`src/rtl/oclib_pkg.sv`:
```
// Shared CSR bus structs, router state encoding and router limits.
package oclib_pkg;

  localparam int CsrRouterMaxOutputs = 32;
  localparam int CsrBlockIdBits      = 8;
  localparam int CsrDataBits         = 32;

  typedef enum logic [2:0] {
    StIdle,
    StDecode,
    StAccess,
    StRespond,
    StWait
  } csr_router_state_e;

  typedef struct packed {
    logic        read;
    logic        write;
    logic [31:0] address;
    logic [31:0] wdata;
  } csr_32_s;

  // toblock sits in the MSBs so the remaining bits line up with csr_32_s.
  typedef struct packed {
    logic [CsrBlockIdBits-1:0] toblock;
    logic                      read;
    logic                      write;
    logic [31:0]               address;
    logic [31:0]               wdata;
  } csr_32_tree_s;

  typedef struct packed {
    logic        ready;
    logic        error;
    logic [31:0] rdata;
  } csr_32_fb_s;

  typedef struct packed {
    logic        ready;
    logic        error;
    logic [31:0] rdata;
  } csr_32_tree_fb_s;

endpackage

```
`src/rtl/oclib_csr_router_decode.sv`:
```
// Combinational toblock -> output select vector: key/mask match, lowest
// index wins, broadcast writes select every output.
module oclib_csr_router_decode
  import oclib_pkg::*;
#(
  parameter int                                                Outputs           = 8,
  parameter logic [CsrRouterMaxOutputs-1:0][CsrBlockIdBits-1:0] OutputBlockIdKey  = '1,
  parameter logic [CsrRouterMaxOutputs-1:0][CsrBlockIdBits-1:0] OutputBlockIdMask = '0,
  parameter bit                                                EnableBroadcast   = 1'b0,
  parameter logic [CsrBlockIdBits-1:0]                         BroadcastBlockId  = '1
) (
  input  logic [CsrBlockIdBits-1:0] i_toblock,
  input  logic                      i_write,
  output logic [Outputs-1:0]        o_sel
);

  // An all-ones key stands for "this output's own index".
  function automatic logic f_match(input int idx, input logic [CsrBlockIdBits-1:0] blk);
    logic [CsrBlockIdBits-1:0] key;
    logic [CsrBlockIdBits-1:0] care;
    care = ~OutputBlockIdMask[idx];
    key  = (OutputBlockIdKey[idx] == '1) ? CsrBlockIdBits'(idx) : OutputBlockIdKey[idx];
    return ((blk & care) == (key & care));
  endfunction

  always_comb begin
    o_sel = '0;
    for (int i = Outputs - 1; i >= 0; i--) begin
      if (f_match(i, i_toblock)) begin
        o_sel    = '0;
        o_sel[i] = 1'b1;
      end
    end
    // A broadcast read has no single source for rdata, so it decodes as a miss.
    if (EnableBroadcast && (i_toblock == BroadcastBlockId)) begin
      o_sel = i_write ? '1 : '0;
    end
  end

endmodule

```
`src/rtl/oclib_csr_tree_router.sv`:
```
// CSR tree branch router: decodes one upstream request to one (or, for
// broadcast writes, all) downstream ports, with miss and timeout responses.
//
// state     | meaning
// ----------+-------------------------------------------------------------
// StIdle    | waiting for in.read/in.write; payload latched on entry
// StDecode  | select vector registered; miss goes straight to StRespond
// StAccess  | selected outputs driven until each readies or timer expires
// StRespond | single-cycle inFb.ready with captured rdata/error
// StWait    | outputs quiet, waiting for upstream to drop its request
module oclib_csr_tree_router
  import oclib_pkg::*;
#(
  parameter type CsrInType    = csr_32_tree_s,
  parameter type CsrInFbType  = csr_32_tree_fb_s,
  parameter type CsrOutType   = csr_32_s,
  parameter type CsrOutFbType = csr_32_fb_s,
  parameter int                                                Outputs           = 8,
  parameter logic [CsrRouterMaxOutputs-1:0][CsrBlockIdBits-1:0] OutputBlockIdKey  = '1,
  parameter logic [CsrRouterMaxOutputs-1:0][CsrBlockIdBits-1:0] OutputBlockIdMask = '0,
  parameter int                                                TimeoutCycles     = 1024,
  parameter bit                                                EnableBroadcast   = 1'b0,
  parameter logic [CsrBlockIdBits-1:0]                         BroadcastBlockId  = '1
) (
  input  logic        i_clock,
  input  logic        i_reset,
  input  CsrInType    i_in,
  output CsrInFbType  o_in_fb,
  output CsrOutType   o_out    [Outputs],
  input  CsrOutFbType i_out_fb [Outputs],
  output logic        o_status_miss,
  output logic        o_status_timeout
);

  localparam int                   TimerBits = (TimeoutCycles > 1) ? $clog2(TimeoutCycles) : 1;
  localparam logic [TimerBits-1:0] TimerLoad = (TimeoutCycles > 0) ? TimerBits'(TimeoutCycles - 1) : '0;

  if ((Outputs < 1) || (Outputs > CsrRouterMaxOutputs)) begin : g_bad_outputs
    $error("oclib_csr_tree_router: Outputs must be 1..32");
  end
  if ((Outputs > 1) && ($bits(CsrInType) < $bits(CsrOutType) + CsrBlockIdBits)) begin : g_no_block
    $error("oclib_csr_tree_router: CsrInType lacks a block id field");
  end

  csr_router_state_e         r_state;
  csr_router_state_e         w_state_nxt;
  CsrOutType                 r_out_int;
  logic [CsrBlockIdBits-1:0] r_toblock;
  logic [Outputs-1:0]        r_sel;
  logic [Outputs-1:0]        r_done;
  logic [TimerBits-1:0]      r_timer;
  logic [CsrDataBits-1:0]    r_rdata;
  logic                      r_err;
  logic                      r_miss;
  logic                      r_tmo;

  logic [$bits(CsrOutType)-1:0] w_in_low;
  CsrOutType                    w_in_payload;
  logic [CsrBlockIdBits-1:0]    w_toblock;
  logic                         w_req;
  logic [Outputs-1:0]           w_sel;
  logic [Outputs-1:0]           w_hit;
  logic                         w_hit_err;
  logic [CsrDataBits-1:0]       w_hit_rdata;
  logic                         w_access;
  logic                         w_timeout;

  assign w_in_low  = i_in[$bits(CsrOutType)-1:0];
  assign w_toblock = i_in[$bits(CsrInType)-1 -: CsrBlockIdBits];
  assign w_req     = i_in.read | i_in.write;
  assign w_access  = (r_state == StAccess);

  // Write has priority when upstream raises both strobes.
  always_comb begin
    w_in_payload       = CsrOutType'(w_in_low);
    w_in_payload.read  = i_in.read & ~i_in.write;
    w_in_payload.write = i_in.write;
  end

  oclib_csr_router_decode #(
    .Outputs           (Outputs),
    .OutputBlockIdKey  (OutputBlockIdKey),
    .OutputBlockIdMask (OutputBlockIdMask),
    .EnableBroadcast   (EnableBroadcast),
    .BroadcastBlockId  (BroadcastBlockId)
  ) u_decode (
    .i_toblock (r_toblock),
    .i_write   (r_out_int.write),
    .o_sel     (w_sel)
  );

  always_comb begin
    w_hit       = '0;
    w_hit_err   = 1'b0;
    w_hit_rdata = '0;
    for (int i = 0; i < Outputs; i++) begin
      w_hit[i]    = w_access & r_sel[i] & ~r_done[i] & i_out_fb[i].ready;
      w_hit_err   = w_hit_err | (w_hit[i] & i_out_fb[i].error);
      w_hit_rdata = w_hit_rdata | (w_hit[i] ? i_out_fb[i].rdata : '0);
    end
  end

  // A ready landing on the last timer cycle completes the access instead.
  assign w_timeout = (TimeoutCycles != 0) && w_access && (r_timer == '0) &&
                     (r_done != r_sel) && ((r_done | w_hit) != r_sel);

  always_ff @(posedge i_clock) begin
    if (i_reset) r_state <= StIdle;
    else         r_state <= w_state_nxt;
  end

  always_comb begin
    w_state_nxt = r_state;
    case (r_state)
      StIdle:    if (w_req) w_state_nxt = StDecode;
      StDecode:  w_state_nxt = (w_sel == '0) ? StRespond : StAccess;
      StAccess:  if ((r_done == r_sel) || w_timeout) w_state_nxt = StRespond;
      StRespond: w_state_nxt = StWait;
      StWait:    if (!w_req) w_state_nxt = StIdle;
      default:   w_state_nxt = StIdle;
    endcase
  end

  always_ff @(posedge i_clock) begin
    if (i_reset) begin
      r_out_int <= '0;
      r_toblock <= '0;
      r_sel     <= '0;
      r_done    <= '0;
      r_timer   <= '0;
      r_rdata   <= '0;
      r_err     <= 1'b0;
      r_miss    <= 1'b0;
      r_tmo     <= 1'b0;
    end else begin
      case (r_state)
        StIdle: begin
          if (w_req) begin
            r_out_int <= w_in_payload;
            r_toblock <= w_toblock;
            r_done    <= '0;
            r_rdata   <= '0;
            r_err     <= 1'b0;
            r_miss    <= 1'b0;
            r_tmo     <= 1'b0;
          end
        end
        StDecode: begin
          r_sel   <= w_sel;
          r_timer <= TimerLoad;
          if (w_sel == '0) begin
            r_err  <= 1'b1;
            r_miss <= 1'b1;
          end
        end
        StAccess: begin
          r_done <= r_done | w_hit;
          r_err  <= r_err | w_hit_err;
          if (|w_hit) r_rdata <= w_hit_rdata;
          if (r_timer != '0) r_timer <= r_timer - TimerBits'(1);
          if (w_timeout) begin
            r_err   <= 1'b1;
            r_rdata <= '0;
            r_tmo   <= 1'b1;
          end
        end
        default: ;
      endcase
    end
  end

  always_comb begin
    for (int i = 0; i < Outputs; i++) begin
      o_out[i]       = r_out_int;
      o_out[i].read  = w_access & r_out_int.read  & r_sel[i] & ~r_done[i];
      o_out[i].write = w_access & r_out_int.write & r_sel[i] & ~r_done[i];
    end
  end

  always_comb begin
    o_in_fb = '0;
    if (r_state == StRespond) begin
      o_in_fb.ready = 1'b1;
      o_in_fb.error = r_err;
      o_in_fb.rdata = r_rdata;
    end
  end

  assign o_status_miss    = (r_state == StRespond) & r_miss;
  assign o_status_timeout = (r_state == StRespond) & r_tmo;

endmodule

```
`config.mk`:
```
export PLATFORM = ihp-sg13g2
export DESIGN_NAME = oclib_csr_tree_router
export DESIGN_NICKNAME = d
export VERILOG_FILES = /design/src/rtl/oclib_pkg.sv /design/src/rtl/oclib_csr_router_decode.sv /design/src/rtl/oclib_csr_tree_router.sv
export SDC_FILE = /design/constraint.sdc
export NUM_CORES = 1
export LEC_CHECK = 0
export ABC_CLOCK_PERIOD_IN_PS = 2000
export BUFFER_PORTS_ARGS = -buffer_cell sg13g2_buf_2
export CAP_MARGIN = 20
export CORE_AREA = 18 18 292 295
export CTS_CLUSTER_DIAMETER = 200
export CTS_CLUSTER_SIZE = 5
export DETAILED_ROUTE_END_ITERATION = 8
export DIE_AREA = 0 0 310 313
export PLACE_DENSITY = 0.5
export SLEW_MARGIN = 10
export SYNTH_ARGS = -nofsm -noshare
export SYNTH_HDL_FRONTEND = slang
export SYNTH_SLANG_ARGS = --single-unit
```
`constraint.sdc`:
```
create_clock -name i_clock -period 2 [get_ports i_clock]
set_input_delay 0 -clock i_clock [delete_from_list [all_inputs] [get_ports i_clock]]
set_output_delay 0 -clock i_clock [all_outputs]
set_load 0.05 [all_outputs]
```
==> results of run 1 <==
-- worst max path at each step --
stage                     startpoint  cells after the start     endpoint
after floorplan           r_state[2]                     10  r_rdata[10]
final                     r_state[2]                     11  r_rdata[13]
after CTS                 r_state[0]                     11  r_rdata[31]
after detailed placement  r_state[1]                     10  r_rdata[11]
after global placement    r_state[2]                     10   r_rdata[6]
after global routing      r_state[2]                     11  r_rdata[13]
-- state kept, by name, indices dropped and copies added (netlist names) --
register,flops
r_err,1
r_timer,10
r_miss,1
r_toblock,8
o_out,64
r_rdata,32
r_done,8
r_sel,8
r_tmo,1
r_state,3
r_out_int,2
-- per-layer routing --
layer	part of all wire [%]	GRT usage (%)	wire, µm
Metal2	50	26.1	41800
Metal3	43	16.3	35800
Metal4	7.2	1.41	6050
Metal5	0.11	0.0105	96
-- cell usage after synthesis (3+ instances only) --
cell | count | area [µm²]
and2_1 | 40 | 363
nor4_1 | 11 | 120
nor3_2 | 30 | 490
or4_1 | 5 | 72.6
inv_1 | 28 | 152
a21oi_2 | 30 | 435
buf_4 | 6 | 87.1
a22oi_1 | 143 | 1550
or3_1 | 3 | 38.1
nor3_1 | 16 | 145
nand3_1 | 4 | 36.3
o21ai_1 | 10 | 90.7
and3_1 | 4 | 50.8
dfrbpq_1 | 138 | 6760
nor4_2 | 4 | 87.1
a221oi_1 | 6 | 87.1
a21o_1 | 3 | 38.1
nand4_1 | 37 | 403
buf_1 | 580 | 4210
buf_8 | 6 | 142
nor2_1 | 49 | 356
nand2b_1 | 14 | 127
nand3b_1 | 5 | 63.5
a21oi_1 | 95 | 862
buf_2 | 7 | 63.5
nand2_1 | 159 | 1150
-- repair_timing --
item                                    4_1_cts  5_1_grt
endpoints found under the setup margin        0       32
hold buffers                                323        0
hold endpoints to repair                    109        0
resized for setup                             0       18
setup buffers                                 0        4
-- kinds of logic (layout without fill, tap and decap cells) --
group / after synthesis / count (layout) / synth area share, %
XOR/XNOR: 2 / 2 / 0.161
flip-flops: 138 / 138 / 37.4
other: 1 / 138 / 0.0402
AO/OA/AOI/OAI: 287 / 287 / 17.0
buffers and inverters: 628 / 1531 / 25.8
AND/OR/NAND/NOR: 385 / 385 / 19.6
-- worst register-to-register path, delay by kind of cell, from the launching register on --
kind	cells	stage delay, ns
buf+inv	5	1.00
simple gates	4	0.44
flops	1	0.21
compound gates	2	0.16
-- cell type report --
type                            instances  area share, %
Clock buffer                           49           4.79
Clock inverter                         10          0.174
Inverter                               29          0.509
Multi-Input combinational cell        674           21.3
Sequential cell                       138           21.6
Tie cell                              138           3.19
Timing Repair Buffer                 1443           48.4
-- power breakdown --
| group | internal [mW] | switching, mW |
|---|---|---|
| clock network | 2.39 | 1.07 |
| registers | 4.10 | 0.114 |
| logic | 1.45 | 3.52 |
-- stage by stage --
stage | instances | util (%) | total power [mW] | area [µm²] | hold WS, ns
5_1_grt | 2481 | 41.6 | 13.1 | 31400 | 0.00243
3_3_place_gp | 2095 | 32.4 | 8.83 | 24400 | 0.171
6_report | 2481 | 41.6 | 12.6 | 31400 | 0.0133
3_5_place_dp | 2095 | 32.4 | 8.85 | 24400 | 0.173
4_1_cts | 2477 | 41.4 | 12.7 | 31300 | 0.000176
2_1_floorplan | 1578 | - | 7.71 | 19100 | 0.0863
==> results.cfg, run 1 <==
[detailed_routing]
drtAntennaViolNets = 0
drc = 0
viasPerCell = 5.37
wl_per_cell_um = 33.8
routed-via-count = 13300
first_iter_violations = 1143
dr.pass1.iters = 4
drt_wl_total_mm = 83.7

[sta]
fin_setup_tns_ns = 0
rsz0062_at_grt = false
setup_ws_ns = 0.0549
clock_skew_ns = 0.0102
drv_fanout = 1
setup_viol = 0
maxSlewViolCount = 0
finalHoldViolations = 0
worst_pin_slew_ns = 0.355
relSlewSlack_pct = 85.8
fin_crit_sh_pct = 97.3
min_period_ns = 1.95
fmax_ghz = 0.514

[place]
gp_congestion = 0.698
port_buffers = 911
post-dp-hpwl_mm = 61.7
pre_cts_slack_ns = 0.228

[critical_path]
crit_buf_inv = 5
setup.worst_path.class = reg -> reg
crit_arrival_ns = 2.19
cp.required_ns = 2.24
cp_common_cell = buf_4
path_cells = nand2b_2, buf_4, nor4_1, buf_4, buf_2, buf_1, a22oi_1, dlygate4sd3_1, nand4_1, a21oi_2, nor3_2
r2r_start = r_state[2]
critPathTopFamily = buffers and inverters
regToRegSetupSlack_ns = 0.05
r2r_cells = 11
timing.rr.end = r_rdata[13]
critPathSlowestCell = dlygate4sd3_1
slowest_delay_ns = 0.42
startpoint_type = register
path_max_fanout = 8
end_kind = register

[yosys]
ys.flop_type = dfrbpq_1
synth-seq-cells = 138
synth.avg_cell_area_um2 = 12.5
ys_warn_count = 1
netlist_area_um2 = 18100
syn_inst = 1441
seq_area_frac_synth_pct = 37.4
synthDistinctLibCells = 32

[global_routing]
track_usage_pct = 10.7
antenna_found_initial = 0
grt.overflow.total = 0
grt_pass1_wl_mm = 116
grt_pass1_vias = 13400
grt_max_degree = 17

[min_path]
hp-start = i_reset
min_path_type = in -> reg
min_to = r_rdata[11]
min_path_cells = 3

[cts]
clock_path_buffers = 3
h-tree-depth = 5
clockRootBuffer = buf_8
path_clk_slew_ns = 0.03
cts-buffers-inserted = 49
numClockSinks = 138
clk_latency_ns = 0.38
cts_tree = done

[final_layout]
regArea_um2 = 6760
fill_cells = 4607
final_common_cell = buf_2
final_cell_mix = buf_2, dlygate4sd3_1, buf_1, nand2_1, a22oi_1
nets = 2821
drive_gt1_share_pct = 42.8
n_antenna_cell = 0
multi_input_area_um2 = 6690
area_growth_pct = 73.6

[floorplanning]
initial_core_util_pct = 23.9
die_h_um = 313
core_um2 = 75500
rows = 73
nWellTaps = 0
die_width_um = 310
ioPinCount = 912
die_area_um2 = 97000

[power_and_ir_drop]
power_leakage_nw = 3060
power_density_nw_per_um2 = 403
ir_worst_vdd_mv = 7.05

[run]
drv_cap = 0

[outcome]
status = finished with violations
violations = max-fanout violations
Note: power is estimated with default switching activity, not from simulation.
==> inputs of run 2 (changes only) <==
Settings changed: ABC_AREA set to 1, CORE_AREA 18 18 292 295 to 18 18 295 298, DIE_AREA 0 0 310 313 to 0 0 313 316, HOLD_SLACK_MARGIN set to 0.05, PLACE_DENSITY 0.5 to 0.49.
==> run 2 against run 1 <==
  * Die area rose by 1.9%
  * Clock power barely moved
  * Largest cell class unchanged
  * Critical endpoint is now r_rdata[7]
  * Final cell count rose by 6.0%
  * The run still ends with max-fanout violations unresolved
  * Non-clock buffer count fell by 40
  * Sequential power rose by 7.1%
==> results.cfg, run 2 <==
[outcome]
status = finished with violations
violations = max-fanout violations

[sta]
min_period_ns = 1.91
setup_ws_ns = 0.0925
fin_setup_tns_ns = 0
fmax_ghz = 0.524
clock_skew_ns = 0.0100
worst_pin_slew_ns = 0.306
whs_ns = 0.0712
fin_crit_sh_pct = 95.4
drv_fanout = 1
maxSlewViolCount = 0
finalHoldViolations = 0
relSlewSlack_pct = 87.8
setup_viol = 0

[detailed_routing]
wl_per_cell_um = 33.3
viasPerCell = 5.29
routed-via-count = 13900
first_iter_violations = 1057
wl_metal4_mm = 6.43
dr.pass1.iters = 5
drc = 0
wl_metal2_mm = 42.5
drtAntennaViolNets = 0
drt_wl_total_mm = 87.5
wl_metal3_mm = 38.3

[place]
gp_congestion = 0.674
dp.cells = 2273
pre_cts_slack_ns = 0.180
post-dp-hpwl_mm = 70.3
port_buffers = 911
placed_area_um2 = 24800

[floorplanning]
rows = 73
nWellTaps = 0
core_um2 = 76300
initial_core_util_pct = 24.3
die_h_um = 316
die_area_um2 = 98900
die_width_um = 313
ioPinCount = 912

[cts]
path_clk_slew_ns = 0.03
clockRootBuffer = buf_8
numClockSinks = 138
clock_path_buffers = 3
cts-buffers-inserted = 49
clk_latency_ns = 0.38
h-tree-depth = 5
cts_tree = done

[final_layout]
final_common_cell = buf_2
fin_cells = 2631
area_growth_pct = 68.7
n_antenna_cell = 0
stdcell_area_um2 = 31200
largest_reg_flops = 64
drive_gt1_share_pct = 38.4
final_cell_mix = buf_2, dlygate4sd3_1, nand2_1, buf_1, tiehi
nets = 2971
final_util_pct = 40.9

[yosys]
synth_simple_gate_area_share_pct = 19.2
synth-seq-cells = 138
netlist_area_um2 = 18500
synthXorXnorAreaFrac_pct = 0.0785
ys.flop_type = dfrbpq_1
seq_area_frac_synth_pct = 36.5
synthDistinctLibCells = 28
synth_compound_area_share_pct = 16.6
ys_warn_count = 1
synth_largest_area_cell = dfrbpq_1
syn_inst = 1619
synth_mux_area_share_pct = 0
synth_most_common_cell = buf_1
synth.avg_cell_area_um2 = 11.4
synth_top_area_share_pct = 36.5
synth_comb_area_leader = buffers and inverters
ys_top_cells_by_area = dfrbpq_1, buf_1, nand2_1
synth_common_cells = buf_1, nand2_1, dfrbpq_1

[critical_path]
cp.required_ns = 2.26
end_kind = register
r2r_start = r_state[2]
regToRegSetupSlack_ns = 0.09
setup.worst_path.class = reg -> reg
crit_start = r_state[2]
startpoint_type = register
timing.rr.end = r_rdata[7]
r2r_cells = 13
path_max_fanout = 7
crit_arrival_ns = 2.17

[global_routing]
grt_max_degree = 17
track_usage_pct = 10.9
grt.overflow.total = 0
antenna_found_initial = 0
grt_pass1_wl_mm = 118
grt_pass1_vias = 13800

[min_path]
min_to = r_rdata[30]
min_path_type = in -> reg
hp-start = i_out_fb[30]
min_path_cells = 7

[run]
drv_cap = 0

[power_and_ir_drop]
power_leakage_nw = 3090
ir_worst_vdd_mv = 7.49
power.total_mw = 15.0
power_density_nw_per_um2 = 482
## run 2: changes by cell type after synthesis, sizes merged, moves of 38 or more
cell   change
nand2     +44
o21ai     +75
nor2      +60
a22oi     -46
nor2b     +38
nand3     +54
inv      +101
## run 2: worst max-delay path by stage
stage          slack [ns]           to  cells past startpoint
2_1_floorplan        0.76  r_rdata[15]                     13
3_3_place_gp         0.26  r_rdata[19]                     13
3_5_place_dp         0.18   r_rdata[4]                     13
4_1_cts              0.01   r_rdata[8]                     14
5_1_grt             -0.02   r_rdata[1]                     13
6_report             0.09   r_rdata[7]                     13
## run 2: cell type report
type	count	area [µm²]
inverter	130	715
clock buffer	49	1500
sequential	138	6760
multi-input combinational	763	6640
tie	138	1000
clock inverter	10	54.4
fill	4795	45100
timing repair buffer	1403	14500
## run 2: cell families after synthesis
| family | count (synthesis) |
|---|---|
| AOI/OAI and AO/OA | 318 |
| xor gates and xnor gates | 1 |
| buffers and inverters | 717 |
| DFF | 138 |
| other | 1 |
| and+or+nand+nor | 444 |
## run 2: critical path, stage by stage (launching register included)
cell and delay (ns):
dfrbpq_1 0.22, nor3_2 0.18, buf_2 0.15, buf_2 0.11, nand2_2 0.07, nor2_2 0.16, buf_1 0.14, a22oi_1 0.07
dlygate4sd3_1 0.39, nand2_1 0.05, nor2_1 0.08, nand2_1 0.05, nand3_1 0.07, nor2_1 0.06
## run 2: repair_timing
item	4_1_cts	5_1_grt
resized for setup	0	22
setup endpoints to repair	0	23
hold buffers	281	1
hold endpoints to repair	128	1
setup buffers	0	17
## run 2: per-layer routing
layer	share of wire (%)	GRT usage, %	up-vias
Metal5	0.26	0.0690	-
Metal4	7.3	1.40	38
Metal3	44	17.0	688
Metal2	49	26.1	6504
Metal1	-	-	6699
## run 2: report_power, final
group | total [mW] | internal [mW] | switching [mW]
Combinational | 7.07 | 1.89 | 5.17
Sequential | 4.52 | 4.34 | 0.183
Clock | 3.45 | 2.39 | 1.06
